This run uses the ASAP7 PDK with modified .lib files. The gates' delay, capacitance and power values were changed, so the results differ from those of the original ASAP7. The other PDK files (.lef, .gds, wire RC) are unchanged.

===== src/rtl/out_port_fifo.sv =====
// out_port_fifo
//   Captures CPU OUT-port writes into a small first-word-fall-through FIFO.
//   An external sink drains it over a valid/ready handshake. A write that
//   arrives while the FIFO is full is dropped, and a sticky overflow flag
//   records the loss.
//
//   Optional build macro: OUT_FIFO_DEDUP_EN
//     When defined, a write whose data equals the last accepted write is
//     silently discarded. This suppresses repeated OUT of an unchanged value.
//
// Ports
//   clk       in   system clock, rising edge
//   rst       in   synchronous active-high reset
//   wr_en     in   CPU OUT strobe, one write per cycle it is high
//   wr_data   in   [DATA_W]   value on the CPU out_port
//   rd_valid  out  head entry available (!empty)
//   rd_data   out  [DATA_W]   head entry, no read latency
//   rd_ready  in   sink accepts the head this cycle
//   full      out  count == DEPTH
//   empty     out  count == 0
//   count     out  [ADDR_W+1] occupancy, 0..DEPTH
//   overflow  out  sticky: a write was dropped because the FIFO was full
//   clr_ovf   in   clears overflow (a simultaneous new drop wins)
module out_port_fifo #(
  parameter int DATA_W = 16,
  parameter int DEPTH  = 8,   // power of 2, minimum 2
  parameter int ADDR_W = 3    // log2(DEPTH)
) (
  input  logic              clk,
  input  logic              rst,
  input  logic              wr_en,
  input  logic [DATA_W-1:0] wr_data,
  output logic              rd_valid,
  output logic [DATA_W-1:0] rd_data,
  input  logic              rd_ready,
  output logic              full,
  output logic              empty,
  output logic [ADDR_W:0]   count,
  output logic              overflow,
  input  logic              clr_ovf
);

  localparam logic [ADDR_W:0]   CNT_FULL = (ADDR_W+1)'(DEPTH);
  localparam logic [ADDR_W:0]   CNT_ONE  = (ADDR_W+1)'(1);
  localparam logic [ADDR_W-1:0] PTR_ONE  = ADDR_W'(1);

  logic [DATA_W-1:0] mem [DEPTH];
  logic [ADDR_W-1:0] wr_ptr;
  logic [ADDR_W-1:0] rd_ptr;

  logic push;
  logic pop;
  logic drop;
  logic dup;

  // Status flags come only from the registered count. This leaves no
  // combinational path from wr_en to any output.
  assign empty    = (count == '0);
  assign full     = (count == CNT_FULL);
  assign rd_valid = !empty;
  assign rd_data  = mem[rd_ptr];

  // When the FIFO is full, a pop in the same cycle frees the slot for the
  // push. wr_ptr equals rd_ptr at that point, so the incoming word overwrites
  // the head that is leaving on this same edge.
  assign pop  = rd_valid && rd_ready;
  assign push = wr_en && !dup && (!full || pop);
  assign drop = wr_en && !dup && full && !pop;

`ifdef OUT_FIFO_DEDUP_EN
  logic [DATA_W-1:0] last_data;
  logic              last_vld;

  assign dup = last_vld && (wr_data == last_data);

  // Only accepted pushes update the reference value. A write dropped on
  // full leaves it untouched.
  always_ff @(posedge clk) begin
    if (rst) begin
      last_vld  <= 1'b0;
      last_data <= '0;
    end else if (push) begin
      last_vld  <= 1'b1;
      last_data <= wr_data;
    end
  end
`else
  assign dup = 1'b0;
`endif

  // NOTE: the storage array has no reset. Clearing the pointers and the count
  // is enough to discard its contents, and an unreset array maps to plain RAM.
  always_ff @(posedge clk) begin
    if (push) mem[wr_ptr] <= wr_data;
  end

  // NOTE: sequential state uses non-blocking assignments only, so every
  // register samples values from before the edge regardless of statement order.
  always_ff @(posedge clk) begin
    if (rst) begin
      wr_ptr   <= '0;
      rd_ptr   <= '0;
      count    <= '0;
      overflow <= 1'b0;
    end else begin
      if (push) wr_ptr <= wr_ptr + PTR_ONE;  // natural wrap, DEPTH is 2**ADDR_W
      if (pop)  rd_ptr <= rd_ptr + PTR_ONE;

      case ({push, pop})
        2'b10:   count <= count + CNT_ONE;
        2'b01:   count <= count - CNT_ONE;
        default: count <= count;
      endcase

      // A new drop takes priority over a clear in the same cycle.
      if (drop)         overflow <= 1'b1;
      else if (clr_ovf) overflow <= 1'b0;
    end
  end

endmodule


===== config.mk =====
export PLATFORM = asap7
export DESIGN_NAME = out_port_fifo
export DESIGN_NICKNAME = d
export VERILOG_FILES = /design/src/rtl/out_port_fifo.sv
export SDC_FILE = /design/constraint.sdc
export NUM_CORES = 1
export LEC_CHECK = 0
export BC_NLDM_LIB_FILES = /design/modified/asap7sc7p5t_AO_RVT_FF_nldm_211120.lib /design/modified/asap7sc7p5t_INVBUF_RVT_FF_nldm_220122.lib /design/modified/asap7sc7p5t_OA_RVT_FF_nldm_211120.lib /design/modified/asap7sc7p5t_SIMPLE_RVT_FF_nldm_211120.lib /design/modified/asap7sc7p5t_SEQ_RVT_FF_nldm_220123.lib
export BUFFER_PORTS_ARGS = -buffer_cell BUFx2_ASAP7_75t_R
export CELL_PAD_IN_SITES_DETAIL_PLACEMENT = 2
export CELL_PAD_IN_SITES_GLOBAL_PLACEMENT = 2
export CORE_ASPECT_RATIO = 0.7
export CORE_MARGIN = 2.5
export CORE_UTILIZATION = 43
export CORNER = BC
export DETAILED_ROUTE_END_ITERATION = 6
export GPL_TIMING_DRIVEN = 1
export HOLD_SLACK_MARGIN = 2.0
export PLACE_DENSITY = 0.95
export REMOVE_ABC_BUFFERS = 1
export SKIP_LAST_GASP = 1
export SYNTH_ARGS = -nofsm -noshare
export SYNTH_HDL_FRONTEND = slang
export SYNTH_SLANG_ARGS = --single-unit

===== constraint.sdc =====
# times in ps, capacitances in fF
create_clock -name clk -period 336 [get_ports clk]
set_input_delay 33.6 -clock clk [delete_from_list [all_inputs] [get_ports clk]]
set_output_delay 33.6 -clock clk [all_outputs]
set_load 5 [all_outputs]

===== asap7_excerpts/config.mk =====
# Some lines of asap7/config.mk
# The design's config.mk overrides what is set with ?=.
export DONT_USE_CELLS          = *x1p*_ASAP7* *xp*_ASAP7*
export DONT_USE_CELLS          += SDF* ICG*
export IO_PLACER_H             ?= M4
export IO_PLACER_V             ?= M5
export MIN_ROUTING_LAYER       ?= M2
export MIN_CLK_ROUTING_LAYER   ?= M4
export MAX_ROUTING_LAYER       ?= M7

===== asap7_excerpts/tech.lef =====
# Some lines of asap7/lef/asap7_tech_1x_201209.lef
LAYER M1
  TYPE ROUTING ;
  DIRECTION VERTICAL ;
  PITCH 0.036 ;
  WIDTH 0.018 ;
END M1
LAYER M2
  TYPE ROUTING ;
  DIRECTION HORIZONTAL ;
  WIDTH 0.018 ;
  PITCH 0.045 0.036 ;
END M2
LAYER M3
  TYPE ROUTING ;
  DIRECTION VERTICAL ;
  PITCH 0.036 ;
  WIDTH 0.018 ;
END M3
LAYER M4
  TYPE ROUTING ;
  DIRECTION HORIZONTAL ;
  PITCH 0.048 ;
  WIDTH 0.024 ;
END M4
LAYER M5
  TYPE ROUTING ;
  DIRECTION VERTICAL ;
  PITCH 0.048 ;
  WIDTH 0.024 ;
END M5
LAYER M6
  TYPE ROUTING ;
  DIRECTION HORIZONTAL ;
  PITCH 0.064 ;
  WIDTH 0.032 ;
END M6
LAYER M7
  TYPE ROUTING ;
  DIRECTION VERTICAL ;
  PITCH 0.064 ;
  WIDTH 0.032 ;
  TYPE ROUTING ;
  DIRECTION VERTICAL ;
END M7
# Some lines of asap7/lef/asap7sc7p5t_28_R_1x_220121a.lef
SITE asap7sc7p5t
  CLASS CORE ;
  SIZE 0.054 BY 0.270 ;
END asap7sc7p5t

===== asap7_excerpts/setRC.tcl =====
# Some lines of asap7/setRC.tcl
# kohm/um and fF/um, for estimates until the routed wires are extracted.
set_layer_rc -layer M2 -resistance 4.62311E-02 -capacitance 1.84542E-01
set_layer_rc -layer M3 -resistance 3.63251E-02 -capacitance 1.53955E-01
set_layer_rc -layer M4 -resistance 2.03083E-02 -capacitance 1.89434E-01
set_layer_rc -layer M5 -resistance 1.93005E-02 -capacitance 1.71593E-01
set_layer_rc -layer M6 -resistance 1.18619E-02 -capacitance 1.76146E-01
set_layer_rc -layer M7 -resistance 1.25311E-02 -capacitance 1.47030E-01
set_wire_rc -signal -resistance 3.23151E-02 -capacitance 1.73323E-01
set_wire_rc -clock -resistance 5.13971E-02 -capacitance 1.44549E-01

===== asap7_excerpts/modified/cells.lib =====
/* modified .lib: these are not the original PDK's values */
/* Excerpt of the modified library that the flow read. It holds, for a selection of cell families,
   the type with the most total area after synthesis of the first run. It also covers part of the
   worst setup path after synthesis of the first run. Some of that path's arcs have their delay
   table, with only the index points near the path's slews and loads. Where several tables fit an
   arc's edges, the slowest sets its delay; tables that set no delay on this path are left out. The
   other tables are samples, cut to their first index points. Units and nominal conditions, the same
   in each file, are given once. Everything else is left out. */
/* /design/modified/asap7sc7p5t_AO_RVT_FF_nldm_211120.lib (modified) */
library (asap7sc7p5t_AO_RVT_FF_nldm_211120) {
  delay_model : table_lookup;
  capacitive_load_unit (1,ff);
  leakage_power_unit : "1pW";
  time_unit : "1ps";
  voltage_unit : "1V";
  input_threshold_pct_fall : 50;
  input_threshold_pct_rise : 50;
  nom_voltage : 0.77;
  output_threshold_pct_fall : 50;
  output_threshold_pct_rise : 50;
  slew_lower_threshold_pct_fall : 10;
  slew_lower_threshold_pct_rise : 10;
  slew_upper_threshold_pct_fall : 90;
  slew_upper_threshold_pct_rise : 90;
  lu_table_template (delay_template_7x7_x1) {
    variable_1 : input_net_transition;
    variable_2 : total_output_net_capacitance;
  }
  power_lut_template (power_template_7x7_x1) {
    variable_1 : input_transition_time;
    variable_2 : total_output_net_capacitance;
  }
  cell (AO21x1_ASAP7_75t_R) {
    area : 0.08748;
    leakage_power () {
      value : 53.3098;
    }
    pin (Y) {
      direction : output;
      function : "(A1 * A2) + (B)";
      max_capacitance : 46.08;
      timing () {
        related_pin : "B";
        timing_sense : positive_unate;
        timing_type : combinational;
        when : "(!A1 * A2)";
        cell_fall (delay_template_7x7_x1) {
          index_1 ("5, 10, 20");
          index_2 ("0.72, 1.44");
          values ( \
            "10.1904, 11.6749", \
            "10.9485, 12.4341", \
            "12.3687, 13.8691" \
          );
        }
      }
      internal_power () {
        related_pin : "B";
        when : "(!A1 * !A2)";
        rise_power (power_template_7x7_x1) {
          index_1 ("5, 10");
          index_2 ("0.72, 1.44, 2.88");
          values ( \
            "0.142002, 0.148682, 0.154476", \
            "0.135183, 0.140681, 0.146677" \
          );
        }
      }
    }
    pin (A1) {
      direction : input;
      capacitance : 0.675809;
    }
    pin (A2) {
      direction : input;
      capacitance : 0.691249;
    }
    pin (B) {
      direction : input;
      capacitance : 0.691565;
    }
  }
}
/* /design/modified/asap7sc7p5t_INVBUF_RVT_FF_nldm_220122.lib (modified) */
library (asap7sc7p5t_INVBUF_RVT_FF_nldm_211120) {
  lu_table_template (delay_template_7x7_x1) {
    variable_1 : input_net_transition;
    variable_2 : total_output_net_capacitance;
  }
  cell (BUFx2_ASAP7_75t_R) {
    area : 0.0729;
    leakage_power () {
      value : 46.9684;
    }
    pin (Y) {
      direction : output;
      function : "A";
      max_capacitance : 92.16;
    }
    pin (A) {
      direction : input;
      capacitance : 0.542419;
    }
  }
  cell (BUFx3_ASAP7_75t_R) {
    area : 0.08748;
    pin (Y) {
      direction : output;
      function : "A";
      max_capacitance : 92.16;
      timing () {
        related_pin : "A";
        timing_sense : positive_unate;
        timing_type : combinational;
        cell_rise (delay_template_7x7_x1) {
          index_1 ("5, 10, 20");
          index_2 ("5.76, 11.52");
          values ( \
            "12.4497, 16.5421", \
            "13.6016, 17.6881", \
            "15.7037, 19.757" \
          );
        }
      }
    }
    pin (A) {
      direction : input;
      capacitance : 0.651902;
    }
  }
  cell (INVx1_ASAP7_75t_R) {
    area : 0.04374;
    leakage_power () {
      value : 17.9389;
    }
    pin (Y) {
      direction : output;
      function : "!A";
      max_capacitance : 46.08;
      timing () {
        related_pin : "A";
        timing_sense : negative_unate;
        timing_type : combinational;
        cell_fall (delay_template_7x7_x1) {
          index_1 ("10, 20, 40, 80");
          index_2 ("0.72, 1.44, 2.88, 5.76");
          values ( \
            "3.78268, 5.07949, 7.27661, 11.5037", \
            "4.7625, 6.50253, 9.1897, 13.5995", \
            "5.98465, 8.33069, 11.9644, 17.4399", \
            "7.4279, 10.576, 15.3734, 22.8012" \
          );
        }
      }
    }
    pin (A) {
      direction : input;
      capacitance : 0.656367;
    }
  }
}
/* /design/modified/asap7sc7p5t_OA_RVT_FF_nldm_211120.lib (modified) */
library (asap7sc7p5t_OA_RVT_FF_nldm_211120) {
  lu_table_template (delay_template_7x7_x1) {
    variable_1 : input_net_transition;
    variable_2 : total_output_net_capacitance;
  }
  cell (OA211x2_ASAP7_75t_R) {
    area : 0.11664;
    leakage_power () {
      value : 76.909;
    }
    pin (Y) {
      direction : output;
      function : "(A1 * B * C) + (A2 * B * C)";
      max_capacitance : 92.16;
      timing () {
        related_pin : "C";
        timing_sense : positive_unate;
        timing_type : combinational;
        when : "(A1 * A2 * B)";
        cell_fall (delay_template_7x7_x1) {
          index_1 ("10, 20, 40");
          index_2 ("1.44, 2.88");
          values ( \
            "26.6637, 29.3771", \
            "29.7147, 32.4327", \
            "36.3128, 39.0327" \
          );
        }
      }
    }
    pin (A1) {
      direction : input;
      capacitance : 0.459991;
    }
    pin (A2) {
      direction : input;
      capacitance : 0.484856;
    }
    pin (B) {
      direction : input;
      capacitance : 0.371464;
    }
    pin (C) {
      direction : input;
      capacitance : 0.380172;
    }
  }
}
/* /design/modified/asap7sc7p5t_SIMPLE_RVT_FF_nldm_211120.lib (modified) */
library (asap7sc7p5t_SIMPLE_RVT_FF_nldm_250407) {
  lu_table_template (delay_template_7x7) {
    variable_1 : input_net_transition;
    variable_2 : total_output_net_capacitance;
  }
  power_lut_template (power_template_7x7) {
    variable_1 : input_transition_time;
    variable_2 : total_output_net_capacitance;
  }
  cell (AND3x1_ASAP7_75t_R) {
    area : 0.08748;
    cell_leakage_power : 30.3067;
    leakage_power () {
      value : 30.3067;
    }
    pin (Y) {
      direction : output;
      function : "(A * B * C)";
      max_capacitance : 46.08;
      internal_power () {
        related_pin : "C";
        rise_power (power_template_7x7) {
          index_1 ("5, 10");
          index_2 ("0.72, 1.44");
          values ( \
            "0.34764, 0.357081", \
            "0.337389, 0.346728" \
          );
        }
      }
    }
    pin (A) {
      direction : input;
      capacitance : 0.738254;
    }
    pin (B) {
      direction : input;
      capacitance : 0.692065;
    }
    pin (C) {
      direction : input;
      capacitance : 0.729321;
    }
  }
  cell (AND4x1_ASAP7_75t_R) {
    area : 0.10206;
    pin (Y) {
      direction : output;
      function : "(A * B * C * D)";
      max_capacitance : 46.08;
      timing () {
        related_pin : "C";
        timing_sense : positive_unate;
        timing_type : combinational;
        cell_rise (delay_template_7x7) {
          index_1 ("40, 80");
          index_2 ("0.72, 1.44");
          values ( \
            "27.9203, 31.1611", \
            "31.7301, 35.0423" \
          );
        }
      }
    }
    pin (A) {
      direction : input;
      capacitance : 0.743077;
    }
    pin (B) {
      direction : input;
      capacitance : 0.693661;
    }
    pin (C) {
      direction : input;
      capacitance : 0.691685;
    }
    pin (D) {
      direction : input;
      capacitance : 0.711963;
    }
  }
  cell (FAx1_ASAP7_75t_R) {
    area : 0.20412;
    cell_leakage_power : 65.4435;
    leakage_power () {
      value : 65.4435;
    }
    pin (CON) {
      direction : output;
      function : "(!A * !B) + (!A * !CI) + (!B * !CI)";
      max_capacitance : 46.08;
      timing () {
        related_pin : "CI";
        timing_sense : negative_unate;
        timing_type : combinational;
        when : "(!A * B)";
        cell_rise (delay_template_7x7) {
          index_1 ("5, 10");
          index_2 ("0.72, 1.44, 2.88");
          values ( \
            "9.97135, 12.8442, 18.4469", \
            "11.0261, 13.9176, 19.5605" \
          );
        }
      }
    }
    pin (SN) {
      direction : output;
      function : "(A * B * !CI) + (A * !B * CI) + (!A * B * CI) + (!A * !B * !CI)";
      max_capacitance : 46.08;
    }
    pin (A) {
      direction : input;
      capacitance : 1.81852;
    }
    pin (B) {
      direction : input;
      capacitance : 1.99536;
    }
    pin (CI) {
      direction : input;
      capacitance : 1.46965;
    }
  }
  cell (NAND2x1_ASAP7_75t_R) {
    area : 0.08748;
    cell_leakage_power : 51.116;
    leakage_power () {
      value : 51.116;
    }
    pin (Y) {
      direction : output;
      function : "(!A) + (!B)";
      max_capacitance : 46.08;
      timing () {
        related_pin : "A";
        timing_sense : negative_unate;
        timing_type : combinational;
        cell_rise (delay_template_7x7) {
          index_1 ("5, 10, 20");
          index_2 ("0.72, 1.44, 2.88");
          values ( \
            "7.13454, 8.97662, 12.5574", \
            "8.64246, 10.4955, 14.1007", \
            "11.3108, 13.5156, 17.2629" \
          );
        }
      }
    }
    pin (A) {
      direction : input;
      capacitance : 1.17609;
    }
    pin (B) {
      direction : input;
      capacitance : 1.1778;
    }
  }
  cell (NOR2x1_ASAP7_75t_R) {
    area : 0.08748;
    cell_leakage_power : 25.2301;
    leakage_power () {
      value : 25.2301;
    }
    pin (Y) {
      direction : output;
      function : "(!A * !B)";
      max_capacitance : 46.08;
      timing () {
        related_pin : "A";
        timing_sense : negative_unate;
        timing_type : combinational;
        cell_rise (delay_template_7x7) {
          index_1 ("5, 10");
          index_2 ("0.72, 1.44");
          values ( \
            "5.28561, 6.75721", \
            "6.23502, 7.75359" \
          );
        }
      }
    }
    pin (A) {
      direction : input;
      capacitance : 0.980496;
    }
    pin (B) {
      direction : input;
      capacitance : 0.993771;
    }
  }
  cell (OR3x1_ASAP7_75t_R) {
    area : 0.08748;
    cell_leakage_power : 29.8507;
    leakage_power () {
      value : 29.8507;
    }
    pin (Y) {
      direction : output;
      function : "(A) + (B) + (C)";
      max_capacitance : 46.08;
      timing () {
        related_pin : "C";
        timing_sense : positive_unate;
        timing_type : combinational;
        cell_rise (delay_template_7x7) {
          index_1 ("10, 20");
          index_2 ("2.88, 5.76, 11.52");
          values ( \
            "15.5054, 21.9331, 34.6497", \
            "17.5041, 23.9499, 36.6661" \
          );
        }
      }
    }
    pin (A) {
      direction : input;
      capacitance : 0.555641;
    }
    pin (B) {
      direction : input;
      capacitance : 0.521209;
    }
    pin (C) {
      direction : input;
      capacitance : 0.549328;
    }
  }
  cell (XNOR2x2_ASAP7_75t_R) {
    area : 0.16038;
    cell_leakage_power : 111.143;
    leakage_power () {
      value : 111.143;
    }
    pin (Y) {
      direction : output;
      function : "(A * B) + (!A * !B)";
      max_capacitance : 92.16;
      timing () {
        related_pin : "A";
        timing_sense : non_unate;
        timing_type : combinational;
        cell_rise (delay_template_7x7) {
          index_1 ("5, 10, 20");
          index_2 ("1.44, 2.88");
          values ( \
            "20.5279, 22.7727", \
            "21.6718, 23.9219", \
            "23.6738, 25.921" \
          );
        }
      }
    }
    pin (A) {
      direction : input;
      capacitance : 1.12553;
    }
    pin (B) {
      direction : input;
      capacitance : 1.05491;
    }
  }
}
/* /design/modified/asap7sc7p5t_SEQ_RVT_FF_nldm_220123.lib (modified) */
library (asap7sc7p5t_SEQ_RVT_FF_nldm_220123) {
  lu_table_template (delay_template_7x7) {
    variable_1 : input_net_transition;
    variable_2 : total_output_net_capacitance;
  }
  power_lut_template (passive_power_template_7x1) {
    variable_1 : input_transition_time;
  }
  cell (DFFHQNx1_ASAP7_75t_R) {
    area : 0.2916;
    leakage_power () {
      value : 123.572;
    }
    pin (QN) {
      direction : output;
      function : "IQN";
      max_capacitance : 46.08;
      timing () {
        related_pin : "CLK";
        timing_sense : non_unate;
        timing_type : rising_edge;
        cell_rise (delay_template_7x7) {
          index_1 ("5, 10, 20");
          index_2 ("2.88, 5.76, 11.52, 23.04");
          values ( \
            "45.9355, 55.7815, 73.0164, 105.855", \
            "47.598, 57.466, 74.7152, 107.542", \
            "50.4044, 60.2519, 77.4855, 110.322" \
          );
        }
      }
    }
    pin (CLK) {
      direction : input;
      capacitance : 0.574211;
      internal_power () {
        when : "(!D * !QN)";
        fall_power (passive_power_template_7x1) {
          index_1 ("5, 10, 20");
          values ( \
            "0.627747, 0.62268, 0.61817" \
          );
        }
      }
    }
    pin (D) {
      direction : input;
      capacitance : 0.683485;
    }
    ff (IQN,IQNN) {
      clocked_on : "CLK";
      next_state : "!D";
    }
  }
}

Results with the modified .lib:
; ---- Cells and area after synthesis of the first run, for the excerpt's cell types
[synth_cell_usage]
columns = lib_cell, count, total_area_um2
row1 = DFFHQNx1, 142, 41.407
row2 = AND3x1, 120, 10.498
row3 = AO21x1, 116, 10.148
row4 = OA211x2, 50, 5.832
row5 = INVx1, 130, 5.686
row6 = NAND2x1, 58, 5.074
row7 = BUFx2, 58, 4.228
row8 = NOR2x1, 37, 3.237
row9 = OR3x1, 18, 1.575
row10 = BUFx3, 13, 1.137
row11 = AND4x1, 3, 0.306
row12 = FAx1, 1, 0.204
row13 = XNOR2x2, 1, 0.160
row14 = other types (16), 97, 11.547
row15 = all cells, 844, 101.039

; ---- Cell delays on the worst setup path before layout of the first run
; Ideal clock, no wire load.
[synth_launch]
path_kind = register to register
launch_clk_at_ps = 0.0
[synth_arcs]
columns = lib_cell, arc, edges, in_slew_ps, fanout, load_cap_fF, arc_delay_ps, t_out_ps
row1 = DFFHQNx1, CLK->QN, rise->rise, 0.0, 5, 6.12, 55.2, 55.2
row2 = AND4x1, C->Y, rise->rise, 47.5, 1, 0.65, 28.3, 83.5
row3 = BUFx3, A->Y, rise->rise, 11.6, 6, 7.73, 15.3, 98.8
row4 = OR3x1, C->Y, rise->rise, 14.3, 4, 3.20, 17.1, 115.9
row5 = INVx1, A->Y, rise->fall, 17.8, 1, 1.47, 6.2, 122.1
row6 = FAx1, CI->CON, fall->rise, 7.5, 3, 2.17, 16.2, 138.4
row7 = INVx1, A->Y, rise->fall, 31.3, 1, 0.52, 4.9, 143.2
row8 = OR4x1, C->Y, fall->fall, 6.0, 2, 1.55, 23.9, 167.1
row9 = OA211x2, C->Y, fall->fall, 11.9, 1, 0.69, 25.8, 192.9
row10 = AO21x1, B->Y, fall->fall, 8.7, 1, 0.68, 10.7, 203.6
[synth_capture]
t_arrival_ps = 203.6
t_required_ps = 330.0
slack_ps = 126.3

Results with the modified .lib:
==> results.txt, run 1 <==
post-synthesis cell type count -> 29
I/O pin cnt -> 45
Initial Util -> 44.6%
Crit path arrival time -> 276 ps
total global routing overflow -> 0
hold_ws -> 4.45 ps
core box area -> 227 um2
Static Leak -> 46.6 nW
crit path launch type -> flip-flop
leading cell type in the layout, fill and taps excluded -> DFFHQNx1
Layout Nets -> 880
Hold Crit Class -> primary input to flip-flop
pre-CTS WS -> 93.9 ps
post-synth top area share -> 41.0%
outcome -> completed
Critical Path RT -> 302 ps
DR WL/cell -> 2.55 um
Worst-path clk slew -> 10 ps
CP max FO -> 64
drt total wl -> 2460 um
fin util -> 47.5%
CTS Root Cell -> BUFx4
post-CTS setup buffers -> 0
Area Overhead vs Synth -> 6.57%
die width -> 23.3 um
share of cells above drive strength 1 -> 27.6%
Via density -> 7.58
standard-cell rows -> 46
Remaining DRCs -> 0
Clock Skew -> 3.89 ps
vias in the first global route -> 7005
Mapped Area -> 101 um2
Yosys top cell by area -> DFFHQNx1
Tcrit/Tclk final -> 92.2%
post_cts resized -> 0
DR pass1 iterations -> 4
first-pass GRT wire length -> 3730 um
Pins Over Slew Limit -> 0
Slew @ Worst Pin -> 126 ps
TNS Setup -> 0 ps
CTS buffer count -> 17
post-route cell area -> 108 um2
largest net degree at the start of global routing -> 65
sequential-to-total area share from yosys stat -> 41.0%
dpl cell area -> 101 um2
Detail Route Antenna Nets -> 0
FF+latch area -> 41.4 um2
power per cell area -> 20100 nW/um2
area of the multi-input gates -> 46.8 um2
RSZ-0062 raised after global routing -> no
total vias in the final route -> 7303
synth warn -> 1
CTS max path bufs -> 2
worst skew pair latency -> 47 ps
Avg Cell Area, Syn -> 0.120 um2
Crit. End Element -> primary output
Max Cap Viol -> 0
Syn Inst Count -> 844
VDD IR max -> 5480 uV
GRT Total Usage -> 7.03%
IO Port Bufs -> 44
final hold vios -> 0
die footprint -> 416 um2
Antenna Cells -> 0
Yosys reg bits -> 142
crit path time final -> 310 ps
final worst slack -> 26.1 ps
slew margin rel. -> 60.5%
most frequent cells in the layout -> DFFHQNx1 (140), INVx1 (130), AND3x1 (120), AO21x1 (116), BUFx2 (62)
Post-DP HPWL -> 1540 um
clk sinks -> 142
top achievable clock speed -> 3230 MHz
H-tree depth -> 4
ranking of synthesized cells by area -> DFFHQNx1 (41%), AND3x1 (10%), AO21x1 (10%), OA211x2 (5.8%), INVx1 (5.6%)
endpoints failing setup -> 0
fillers -> 1483
die height -> 17.8 um
CTS tree -> done
kind of critical path -> flip-flop to primary output
gpl congestion -> 0.541
number of DRC markers in iteration 0 -> 172
==> cells by family (layout without fill, tap and decap cells) <==
family	after synthesis	in the layout	synth area share (%)
and+or+nand+nor	247	247	21.7
AOI/OAI and AO/OA	242	242	24.1
buffers and inverters	210	237	12.7
DFF	142	142	41.0
xor gates and xnor gates	2	2	0.317
adders and majority gates	1	1	0.202
==> cells in the mapped netlist <==
library cell  number
AO21x2            50
OA22x2             1
NAND2x1           58
AOI21x1            1
FAx1               1
OA31x2             3
DFFHQNx1         142
OR4x1              3
OA211x2           50
OA21x2            17
OR5x1              1
BUFx6f             5
NAND3x2            1
AO31x2             1
OAI21x1            2
OR2x2              1
AND3x1           120
OAI22x1            1
AND2x2             5
NOR2x1            37
BUFx3             13
OR3x1             18
XOR2x2             1
BUFx2             58
AND4x1             3
BUFx12f            4
AO21x1           116
XNOR2x2            1
INVx1            130
==> worst paths after layout <==
kind | from | end | slack (ps) | cells past startpoint
hold reg to reg | mem[3][8]$_DFFE_PP_ | mem[3][8]$_DFFE_PP_ | 39 | 2
setup / recovery | flip-flop | rd_data[11] | 26 | 5
setup reg to reg | count[2]$_SDFFE_PP0P_ | mem[2][0]$_DFFE_PP_ | 87 | 4
hold / removal | rst | rd_ptr[0]$_SDFFE_PP0P_ | 4 | 3
==> per-stage QoR <==
step	instances	total power, mW
after floorplan	764	1.52
after global placement	913	1.62
after detailed placement	913	1.63
after CTS	963	2.17
after global routing	963	2.23
final	963	2.16
==> power by group <==
| part | total [mW] | internal [mW] | switching (mW) |
|---|---|---|---|
| Combinational | 0.815 | 0.383 | 0.433 |
| Clock | 0.540 | 0.252 | 0.288 |
| Sequential | 0.808 | 0.721 | 0.0867 |
==> metal layers <==
metal	GRT usage [%]	vias to the layer above	share of wire, %	routed length [um]
M1	-	2810	-	-
M2	16.5	4146	43	1050
M3	13.9	307	48	1190
M4	2.37	40	7.8	192
M5	1.26	0	1.3	33
M6	0	0	0	0
M7	0	-	0	0
==> layout make-up <==
type                            count  area share, %
Tap cell                           92           2.49
Multi-Input combinational cell    492           43.5
Inverter                          130           5.28
Timing Repair Buffer               75           5.42
Sequential cell                   142           38.5
Clock buffer                       22           4.09
Clock inverter                     10          0.772
==> registers in the layout (all words and copies together) (netlist names), named ones only <==
register and flops:
wr_ptr 3, overflow 1, mem 128, rd_ptr 3
count 4
==> critical path: stages (launching register included) <==
cell and delay (ps):
DFFHQNx2 72, BUFx6f 24, OA211x2 52, OR3x1 18, OA21x2 12, BUFx2 14
==> timing repair <==
item	4_1_cts	5_1_grt
hold buffers	18	0
hold endpoints to repair	20	0
setup endpoints to repair	0	0
(Power assumes the default switching activity.)
==> run 2: changes to the inputs <==
==> config.mk (replaced) <==
export PLATFORM = asap7
export DESIGN_NAME = out_port_fifo
export DESIGN_NICKNAME = d
export VERILOG_FILES = /design/src/rtl/out_port_fifo.sv
export SDC_FILE = /design/constraint.sdc
export NUM_CORES = 1
export LEC_CHECK = 0
export BC_NLDM_LIB_FILES = /design/modified/asap7sc7p5t_AO_RVT_FF_nldm_211120.lib /design/modified/asap7sc7p5t_INVBUF_RVT_FF_nldm_220122.lib /design/modified/asap7sc7p5t_OA_RVT_FF_nldm_211120.lib /design/modified/asap7sc7p5t_SIMPLE_RVT_FF_nldm_211120.lib /design/modified/asap7sc7p5t_SEQ_RVT_FF_nldm_220123.lib
export BUFFER_PORTS_ARGS = -buffer_cell BUFx2_ASAP7_75t_R
export CELL_PAD_IN_SITES_DETAIL_PLACEMENT = 1
export CELL_PAD_IN_SITES_GLOBAL_PLACEMENT = 1
export CORE_ASPECT_RATIO = 0.7
export CORE_MARGIN = 2.5
export CORE_UTILIZATION = 50
export CORNER = BC
export DETAILED_ROUTE_END_ITERATION = 6
export GPL_TIMING_DRIVEN = 1
export HOLD_SLACK_MARGIN = 2.0
export PLACE_DENSITY = 0.95
export REMOVE_ABC_BUFFERS = 1
export SYNTH_ARGS = -nofsm -noshare
export SYNTH_HDL_FRONTEND = slang
export SYNTH_SLANG_ARGS = --single-unit
Results with the modified .lib:
==> run 2 against run 1 <==
  * Non-clock buffer count up 2
  * Maximum frequency is 2.6% higher
  * First-iteration DRC count increased by 4.1%
  * Final area fell by 0.11%
  * Sequential share of layout area barely moved
  * Worst setup slack improved by 8.0 ps
  * Clock-buffer cell count rose by 4
  * Cell count down 0.52%
==> results.txt, run 2 (synthesis results as in run 1) <==
Post-DP HPWL -> 1390 um
FF-to-FF setup slack -> 86 ps
Hold Crit Class -> primary input to flip-flop
power per cell area -> 20000 nW/um2
total global routing overflow -> 0
die width -> 22.0 um
crit path launch type -> flip-flop
largest net degree at the start of global routing -> 81
biggest regs -> mem: 128 flops, count: 4 flops
clock group share of total power -> 24.6%
vias in the first global route -> 6827
DR WL/cell -> 2.39 um
Pins Over Slew Limit -> 0
I/O pin cnt -> 45
drt total wl -> 2290 um
total vias in the final route -> 7243
crit path time final -> 302 ps
final worst slack -> 34.0 ps
post_cts resized -> 0
Remaining DRCs -> 0
first-pass GRT wire length -> 3520 um
gpl congestion -> 0.533
endpoints failing setup -> 0
NetSw -> 0.780 mW
H-tree depth -> 4
Worst-path clk slew -> 10 ps
VDD IR max -> 5510 uV
GRT Total Usage -> 7.36%
RSZ-0062 raised after global routing -> no
pre-CTS WS -> 89.6 ps
WHS Endpoint -> mem[0][7]$_DFFE_PP_
worst skew pair latency -> 47 ps
core box area -> 196 um2
RR Endpoint -> wr_ptr[2]$_SDFFE_PP0P_
DR pass1 iterations -> 4
startpoint of the worst hold path -> wr_data[7]
Slew @ Worst Pin -> 166 ps
hold_ws -> 6.81 ps
Critical Path RT -> 302 ps
kind of critical path -> flip-flop to primary output
max reg flops -> 128
Clock Skew -> 4.20 ps
Static Leak -> 46.6 nW
CTS max path bufs -> 2
Max Cap Viol -> 0
post-CTS setup buffers -> 0
top achievable clock speed -> 3310 MHz
die footprint -> 371 um2
Hold Crit Depth -> 3
CP max FO -> 80
post-route cell area -> 108 um2
CTS Root Cell -> BUFx4
Via density -> 7.56
clk sinks -> 142
Internal Power -> 1.37 mW
register bank with the most flops -> mem
Area Overhead vs Synth -> 6.45%
IO Port Bufs -> 44
Tot Pwr -> 2.15 mW
CTS tree -> done
leading cell type in the layout, fill and taps excluded -> DFFHQNx1
final hold vios -> 0
Antenna Cells -> 0
Crit. End Element -> primary output
Detail Route Antenna Nets -> 0
Initial Util -> 51.5%
die height -> 16.9 um
CTS buffer count -> 17
worst r2r src -> count[2]$_SDFFE_PP0P_
Tcrit/Tclk final -> 89.9%
most frequent cells in the layout -> DFFHQNx1 (140), INVx1 (130), AND3x1 (120), AO21x1 (116), BUFx2 (64)
combinational power share -> 38.6%
number of DRC markers in iteration 0 -> 179
Crit path arrival time -> 268 ps
Sequential Power Share -> 36.9%
Sw Share -> 36.3%
standard-cell rows -> 43
Reg2Reg Depth -> 4
Layout Nets -> 882
TNS Setup -> 0 ps
share of cells above drive strength 1 -> 27.6%
outcome -> completed
slew margin rel. -> 48.0%
dpl cell area -> 101 um2
## run 2: changes by cell type in the layout (fill, tap and decap cells not counted)
cell,change
BUFx6f,-1
INVx6,-1
INVx3,-3
BUFx2,+2
BUFx3,+1
INVx5,-1
BUFx4,+4
## run 2: area by class of cell
class                      count  area [um2]
clock buffer                  26        4.81
clock inverter                 5       0.394
fill                        1419        88.7
inverter                     130        5.69
multi-input combinational    492        46.8
sequential                   142        41.4
tap                           86        2.51
timing repair buffer          77        5.92
## run 2: metal layers
layer / global-route usage, % / vias up / wire length, um
M1: - / 2813 / -
M2: 17.0 / 3953 / 875
M3: 15.2 / 423 / 1130
M4: 2.53 / 52 / 251
M5: 0.785 / 2 / 27
M6: 0 / 0 / 0
M7: 0 / - / 0
## run 2: power by group through the flow
stage	logic [mW]	registers, mW	clock network [mW]
6_report	0.829	0.792	0.528
4_1_cts	0.825	0.794	0.529
2_1_floorplan	0.664	0.861	0
3_3_place_gp	0.807	0.803	0
5_1_grt	0.863	0.798	0.549
3_5_place_dp	0.816	0.806	0
## run 2: worst max-delay path by stage
stage	start	slack [ps]	cells past startpoint	endpoint
3_3_place_gp	count[2]$_SDFFE_PP0P_	93	4	wr_ptr[2]$_SDFFE_PP0P_
4_1_cts	flip-flop	87	5	rd_data[12]
6_report	flip-flop	34	5	rd_data[4]
5_1_grt	flip-flop	50	5	rd_data[1]
2_1_floorplan	flip-flop	-37	4	rd_data[0]
3_5_place_dp	count[2]$_SDFFE_PP0P_	90	4	wr_ptr[2]$_SDFFE_PP0P_
## run 2: per-stage QoR
step | instances | util, %
2_1_floorplan | 764 | -
3_3_place_gp | 907 | 51.4
3_5_place_dp | 907 | 51.4
4_1_cts | 957 | 54.8
5_1_grt | 958 | 54.8
6_report | 958 | 54.8
## run 2: repair_timing
action                                 CTS  global route
endpoints found under the hold margin   20             1
setup endpoints to repair                0             0
hold buffers                            19             1
## run 2: critical path, cell delays in order, from the launching register on
cell,delay (ps)
DFFHQNx2,46
BUFx6f,18
OA211x2,59
OR3x1,17
OA21x2,12
BUFx2,14
==> run 3: changes to the inputs <==
--- a/config.mk
+++ b/config.mk
@@ -17,6 +17,7 @@
 export GPL_TIMING_DRIVEN = 1
 export HOLD_SLACK_MARGIN = 2.0
 export PLACE_DENSITY = 0.95
+export RECOVER_POWER = 25
 export REMOVE_ABC_BUFFERS = 1
 export SYNTH_ARGS = -nofsm -noshare
 export SYNTH_HDL_FRONTEND = slang
Results with the modified .lib:
==> run 3 against run 2 <==
  * Global-route usage stayed put
  * Clock power hardly changed
  * Maximum frequency is 0.38% higher
  * Register-to-register slack worse by 6 ps
  * Non-clock buffer count stayed put
  * Worst setup slack better by 1.1 ps
  * Combinational power hardly changed
  * Cell count stayed put
  * Critical path type unchanged
  * Critical endpoint unchanged
==> results.txt, run 3 (synthesis results as in run 1) <==
outcome -> completed
I/O pin cnt -> 45
worst r2r src -> count[2]$_SDFFE_PP0P_
WHS Endpoint -> mem[0][7]$_DFFE_PP_
Antenna Cells -> 0
Via density -> 7.57
startpoint of the worst hold path -> wr_data[7]
endpoints failing setup -> 0
first-pass GRT wire length -> 3520 um
CTS tree -> done
Tcrit/Tclk final -> 89.5%
Post-DP HPWL -> 1390 um
top achievable clock speed -> 3320 MHz
Clock Skew -> 4.19 ps
clk sinks -> 142
die height -> 16.9 um
Initial Util -> 51.5%
vias in the first global route -> 6827
DR WL/cell -> 2.39 um
Crit. End Element -> primary output
biggest regs -> mem: 128 flops, count: 4 flops
Crit path arrival time -> 267 ps
die footprint -> 371 um2
CP max FO -> 80
core box area -> 196 um2
fin util -> 54.8%
Max Cap Viol -> 0
drt total wl -> 2290 um
post-route cell area -> 108 um2
hold_ws -> 6.82 ps
DR pass1 iterations -> 4
number of DRC markers in iteration 0 -> 179
register bank with the most flops -> mem
Worst-path clk slew -> 10 ps
Layout Nets -> 882
crit path time final -> 301 ps
share of cells above drive strength 1 -> 27.6%
Tot Pwr -> 2.15 mW
CTS max path bufs -> 2
power per cell area -> 20000 nW/um2
worst skew pair latency -> 47 ps
Hold Crit Class -> primary input to flip-flop
routed length on M4 -> 243 um
IO Port Bufs -> 44
largest net degree at the start of global routing -> 81
VDD IR max -> 5510 uV
Detail Route Antenna Nets -> 0
total vias in the final route -> 7249
DRT M2 WL -> 884 um
crit path launch type -> flip-flop
kind of critical path -> flip-flop to primary output
standard-cell rows -> 43
RSZ-0062 raised after global routing -> no
Critical Path RT -> 302 ps
CTS Root Cell -> BUFx4
gpl congestion -> 0.533
Slew @ Worst Pin -> 164 ps
GRT Total Usage -> 7.36%
die width -> 22.0 um
dpl cell area -> 101 um2
post-CTS setup buffers -> 0
Hold Crit Depth -> 3
Pins Over Slew Limit -> 0
H-tree depth -> 4
most frequent cells in the layout -> DFFHQNx1 (140), INVx1 (130), AND3x1 (120), AO21x1 (116), BUFx2 (66)
FF-to-FF setup slack -> 80 ps
total global routing overflow -> 0
Remaining DRCs -> 0
Reg2Reg Depth -> 5
RR Endpoint -> mem[4][12]$_DFFE_PP_
Static Leak -> 46.5 nW
CTS buffer count -> 17
max reg flops -> 128
final hold vios -> 0
slew margin rel. -> 48.7%
Area Overhead vs Synth -> 6.42%
leading cell type in the layout, fill and taps excluded -> DFFHQNx1
routed wl M3 -> 1130 um
run 3: repair_timing:
item,CTS,global route
endpoints found under the hold margin,20,1
hold buffers,19,1
gates resized for setup,0,0
run 3: worst max path at each step:
stage / start / end / slack, ps / depth (start not counted)
after floorplan: flip-flop / rd_data[0] / -37 / 4
after global placement: count[2]$_SDFFE_PP0P_ / wr_ptr[2]$_SDFFE_PP0P_ / 93 / 4
after detailed placement: count[2]$_SDFFE_PP0P_ / wr_ptr[2]$_SDFFE_PP0P_ / 90 / 4
after CTS: flip-flop / rd_data[12] / 87 / 5
after global routing: flip-flop / rd_data[1] / 50 / 5
final: flip-flop / rd_data[4] / 35 / 5
run 3: critical path, cell delays in order, from the launching register on:
cell and delay [ps]:
DFFHQNx2 46, BUFx6f 18, OA211x2 59, OR3x1 17, OA21x2 12, BUFx2 14
run 3: where the power goes:
| group | total [mW] | leakage, nW | switching [mW] | internal [mW] |
|---|---|---|---|---|
| combinational | 0.828 | 25.1 | 0.442 | 0.386 |
| sequential | 0.792 | 18.8 | 0.0699 | 0.722 |
| clock | 0.528 | 2.58 | 0.268 | 0.260 |
| total | 2.15 | 46.5 | 0.780 | 1.37 |
run 3: layout make-up:
cell class	instances	area (um2)
clock buffers	26	4.81
flip-flops and latches	142	41.4
repair buffers	77	5.89
multi-input cells	492	46.8
inverters	130	5.69
fillers	1419	88.7
clock inverters	5	0.394
well taps	86	2.51
run 3: routing by layer:
metal / GRT usage, % / vias to the layer above / share of wire [%]
M1: - / 2813 / -
M2: 17.0 / 3968 / 39
M4: 2.53 / 52 / 11
M6: 0 / 0 / 0
M3: 15.2 / 414 / 49
M5: 0.785 / 2 / 1.2
M7: 0 / - / 0
run 3: metrics by stage:
step / setup TNS [ps] / setup WS (ps) / instances
after floorplan: -594 / -37.1 / 764
after global placement: 0 / 93.0 / 907
after detailed placement: 0 / 89.6 / 907
after CTS: 0 / 86.8 / 957
after global routing: 0 / 50.3 / 958
final: 0 / 35.2 / 958
